`config.mk`:
```
export PLATFORM = asap7
export DESIGN_NAME = ps2_direction_decoder
export DESIGN_NICKNAME = d
export VERILOG_FILES = /design/src/rtl/ps2_direction_decoder.sv
export SDC_FILE = /design/constraint.sdc
export NUM_CORES = 1
export LEC_CHECK = 0
export ABC_CLOCK_PERIOD_IN_PS = 465
export BUFFER_PORTS_ARGS = -buffer_cell BUFx4_ASAP7_75t_R
export CORE_MARGIN = 1
export CORE_UTILIZATION = 30
export CORNER = TC
export DETAILED_ROUTE_END_ITERATION = 6
export PLACE_DENSITY = 0.59
export SETUP_SLACK_MARGIN = 40.0
export SYNTH_ARGS = -nofsm -noshare
export SYNTH_HDL_FRONTEND = slang
export SYNTH_SLANG_ARGS = --single-unit
```
`constraint.sdc`:
```
# times in ps, capacitances in fF
create_clock -name clk -period 465 [get_ports clk]
set_input_delay 69.75 -clock clk [delete_from_list [all_inputs] [get_ports clk]]
set_output_delay 69.75 -clock clk [all_outputs]
set_load 5 [all_outputs]
```
`src/rtl/ps2_direction_decoder.sv`:
```
// PS/2 set-2 byte decoder: tracks E0/F0/E1 prefixes and arrow-key held levels,
// emitting one event per real held-state change.
module ps2_direction_decoder #(
  parameter logic [8:0] LEFT_CODE      = 9'h16B,
  parameter logic [8:0] RIGHT_CODE     = 9'h174,
  parameter logic [8:0] UP_CODE        = 9'h175,
  parameter logic [8:0] DOWN_CODE      = 9'h172,
  parameter int         PREFIX_TIMEOUT = 100000,
  parameter int         PAUSE_SKIP     = 7
) (
  input  logic       clk,
  input  logic       reset,
  input  logic       din_new,
  input  logic [7:0] din,
  output logic       leftPressed,
  output logic       rightPressed,
  output logic       upPressed,
  output logic       downPressed,
  output logic       keyEvent,
  output logic [8:0] keyCode,
  output logic       keyMake
);

  localparam int TW = (PREFIX_TIMEOUT < 2) ? 1 : $clog2(PREFIX_TIMEOUT + 1);
  localparam int SW = (PAUSE_SKIP < 2) ? 1 : $clog2(PAUSE_SKIP + 1);
  localparam logic [TW-1:0] TO_MAX  = TW'(PREFIX_TIMEOUT);
  localparam logic [SW-1:0] SK_INIT = SW'(PAUSE_SKIP);

  localparam logic [2:0] S_IDLE    = 3'd0;
  localparam logic [2:0] S_EXT     = 3'd1;
  localparam logic [2:0] S_BRK     = 3'd2;
  localparam logic [2:0] S_EXT_BRK = 3'd3;
  localparam logic [2:0] S_SKIP    = 3'd4;

  logic [2:0]    state_q, state_d;
  logic [SW-1:0] skip_q, skip_d;
  logic [TW-1:0] to_q, to_d;
  logic [3:0]    held_q, held_d;   // {left, right, up, down}
  logic          event_q, event_d;
  logic [8:0]    code_q, code_d;
  logic          make_q, make_d;

  logic          do_key;
  logic          key_brk;
  logic [8:0]    key_code;

  always_comb begin
    state_d  = state_q;
    skip_d   = skip_q;
    to_d     = to_q;
    held_d   = held_q;
    event_d  = 1'b0;
    code_d   = code_q;
    make_d   = make_q;
    do_key   = 1'b0;
    key_brk  = 1'b0;
    key_code = 9'h000;

    if (din_new) begin
      // A byte always wins over a timeout expiring in the same cycle.
      to_d = '0;
      case (state_q)
        S_IDLE: begin
          if (din == 8'hE0) begin
            state_d = S_EXT;
          end else if (din == 8'hF0) begin
            state_d = S_BRK;
          end else if (din == 8'hE1) begin
            state_d = S_SKIP;
            skip_d  = SK_INIT;
          end else if (din == 8'h00 || din == 8'hFF) begin
            held_d = 4'b0000;
          end else begin
            do_key   = 1'b1;
            key_code = {1'b0, din};
          end
        end
        S_EXT: begin
          if (din == 8'hF0) begin
            state_d = S_EXT_BRK;
          end else begin
            do_key   = 1'b1;
            key_code = {1'b1, din};
            state_d  = S_IDLE;
          end
        end
        S_BRK: begin
          do_key   = 1'b1;
          key_brk  = 1'b1;
          key_code = {1'b0, din};
          state_d  = S_IDLE;
        end
        S_EXT_BRK: begin
          do_key   = 1'b1;
          key_brk  = 1'b1;
          key_code = {1'b1, din};
          state_d  = S_IDLE;
        end
        S_SKIP: begin
          if (skip_q <= SW'(1)) begin
            skip_d  = '0;
            state_d = S_IDLE;
          end else begin
            skip_d = skip_q - 1'b1;
          end
        end
        default: state_d = S_IDLE;
      endcase
    end else if (state_q != S_IDLE) begin
      if (to_q == TO_MAX) begin
        state_d = S_IDLE;
        to_d    = '0;
        skip_d  = '0;
      end else begin
        to_d = to_q + 1'b1;
      end
    end

    if (do_key) begin
      if (key_code == LEFT_CODE)  held_d[3] = ~key_brk;
      if (key_code == RIGHT_CODE) held_d[2] = ~key_brk;
      if (key_code == UP_CODE)    held_d[1] = ~key_brk;
      if (key_code == DOWN_CODE)  held_d[0] = ~key_brk;
      // Typematic repeats and breaks of released keys leave held_d unchanged.
      if (held_d != held_q) begin
        event_d = 1'b1;
        code_d  = key_code;
        make_d  = ~key_brk;
      end
    end
  end

  always_ff @(posedge clk) begin
    if (reset) begin
      state_q <= S_IDLE;
      skip_q  <= '0;
      to_q    <= '0;
      held_q  <= 4'b0000;
      event_q <= 1'b0;
      code_q  <= 9'h000;
      make_q  <= 1'b0;
    end else begin
      state_q <= state_d;
      skip_q  <= skip_d;
      to_q    <= to_d;
      held_q  <= held_d;
      event_q <= event_d;
      code_q  <= code_d;
      make_q  <= make_d;
    end
  end

  assign leftPressed  = held_q[3];
  assign rightPressed = held_q[2];
  assign upPressed    = held_q[1];
  assign downPressed  = held_q[0];
  assign keyEvent     = event_q;
  assign keyCode      = code_q;
  assign keyMake      = make_q;

endmodule

```
==> run metrics <==
ant diodes 0; Mapped Avg Cell Area 0.123 um2; vias in the first global route 2010; Clock Tree Root BUFx2; fraction of layout cells with a size suffix above 1 between 30% and 40%; minimum hold slack 38.5 ps; Die Area around 150 um2; H-tree levels 2; Slew @ Worst Pin roughly 80 ps; GPL Wtd Cong a little over 0.5; Power Dens Cells a little under 5000 nW/um2; synth cell count leaders 38 x DFFHQNx1, 32 x INVx1, 23 x NAND2x1; WL M2 approximately 250 um; WL M4 roughly 33 um; clk sinks 38; CP Class reg2reg; register area share after synthesis ~37%; total power around 0.17 mW; CP max FO 5; Worst slew margin between 70 and 80%; Hold Vio Cnt, Final 0; # setup viols final 0; Starting Density a little under a third; via/cell ratio about 6.4; Cell variety after synth 32; dpl hpwl approximately 430 um; Area after DPL 34.3 um2; pre-CTS setup slack between 10 and 15 ps; Req. time, crit path 509 ps; Port Buffers 25; Synth area leaders DFFHQNx1 37%, NAND2x1 6.6%, AND2x2 5.2%; GR Util All Layers slightly below 5%; WL/cell approximately 1.6 um; largest net degree at the start of global routing 14; achievable frequency between 2 and 2.5 GHz; min Tclk post-route 412 ps; initial DRC count 41; CTS buffer count 5; Non-Filler Instances around 350; drt pass-1 iters 4; CTS tree built; Synth Flop Type DFFHQNx1; gate count after technology mapping 246; Yosys warning count 1; Hold Crit Class in2reg; global-route wire length before repair about 940 um; Critical Path AT 457 ps; I/O Pins 26; placed insts approximately 340; row cnt 36; Post-Syn Area slightly above 30 um2; MaxCap Viol Count 0; routed wl M3 259 um; total global routing overflow 0; worst vdd ir 1.21 mV; final worst path period share 88.7%; simple-gate share of the synthesized area between 30% and 40%; final instance area around 35 um2; Bufs on Longest Clock Path 2; clk slew on worst S/H paths 41 ps; Post-synth ARST share 0%; final antenna-violating net count 0; die width ~12 um; flop and latch count out of synthesis 38; via count 2218; compound-gate portion of the synthesized area 19.8%; status finished, final reports clean; final slew viol count 0; core area 97.1 um2; Nets between 200 and 300; cell taking the most area after synthesis DFFHQNx1; post-route setup slack between 50 and 60 ps; Setup Fix Bufs, Post-CTS 0; post-synth top area share a little over a third; CP endpoint kind register; post-synthesis xor/xnor area fraction roughly 2.7%; Die H 12.1 um; clock skew roughly 6.5 ps; DRC 0; Leak Pwr roughly 33 nW; Post-CTS Hold Buffers 0; Final Util 36.2%; synth-to-layout area growth 16.0%; post-synth net total roughly 260; RSZ-0062 raised after global routing no; worst skew pair latency between 50 and 60 ps; adder-cell share of the synthesized area 0%; total negative slack 0 ps; main combinational cell family by area after synthesis simple AND/OR/NAND/NOR gates; count leader, synth DFFHQNx1; post-cts repair resize count 0; CP startpoint kind register; DRT Wirelength around 560 um
==> layer usage <==
metal | up-vias | global-route usage (%) | part of all wire, %
M7 | - | 0 | 0
M4 | 21 | 1.25 | 5.9
M5 | 0 | 1.77 | 3.2
M6 | 0 | 0 | 0
M1 | 905 | - | -
M3 | 100 | 9.10 | 46
M2 | 1192 | 11.7 | 45
==> layout by cell type (no fill, tap or decap) <==
master and count:
OR4x1 4, AO32x1 1, INVx5 1, AND3x2 1
OR3x1 9, BUFx4 25, AOI211x1 3, OA21x2 15
AO21x1 7, AND2x2 18, DFFHQNx1 38, NAND2x1 23
AOI21x1 6, OA31x2 1, AND3x1 14, AO221x1 2
XNOR2x1 1, AND5x1 9, AO22x1 3, INVx3 2
NOR2x1 13, OA211x2 3, AO33x2 1, OAI21x1 7
INVx1 32, OR5x1 4, AND4x1 7, XOR2x2 4
BUFx2 5, BUFx3 6, OAI22x1 1, AO222x2 1
OR2x2 7
==> power by group <==
group	internal (mW)	switching (mW)	total [mW]	leakage (nW)
Combinational	0.0107	0.0145	0.0253	24.2
Sequential	0.0974	0.00116	0.0986	8.33
Clock	0.0142	0.0350	0.0492	0.622
Total	0.122	0.0507	0.173	33.1
==> sequential cells by signal (all words and copies together), names as in the netlist <==
name      cells
held_q        4
keyCode       9
keyEvent      1
keyMake       1
skip_q        3
state_q       3
to_q         17
==> path summary, 6_finish.rpt <==
check | start | to | slack [ps] | depth (start not counted)
max | state_q[0] | to_q[16] | 53 | 9
min | reset | skip_q[0] | 38 | 2
max reg2reg | state_q[0] | to_q[16] | 53 | 9
min reg2reg | to_q[15] | to_q[16] | 62 | 2
==> layout make-up <==
type,count,area [um2]
fill,486,61.9
clock buffer,5,0.365
clock inverter,3,0.248
multi-input combinational,165,16.9
timing repair buffer,31,3.08
tap,72,2.10
inverter,32,1.40
sequential,38,11.1
==> kinds of logic after synthesis <==
family | count (synthesis)
compound gates | 51
xor+xnor | 5
buf+inv | 43
flops | 38
simple gates | 109
==> worst max-delay path: stages, from the launching register on <==
cell,delay (ps)
DFFHQNx1,69
AND3x1,25
OR5x1,53
OR3x1,47
OR5x1,62
OR3x1,40
OR2x2,31
OR2x2,31
OAI21x1,14
AND3x2,29
Note: power is estimated with default switching activity, not from simulation.
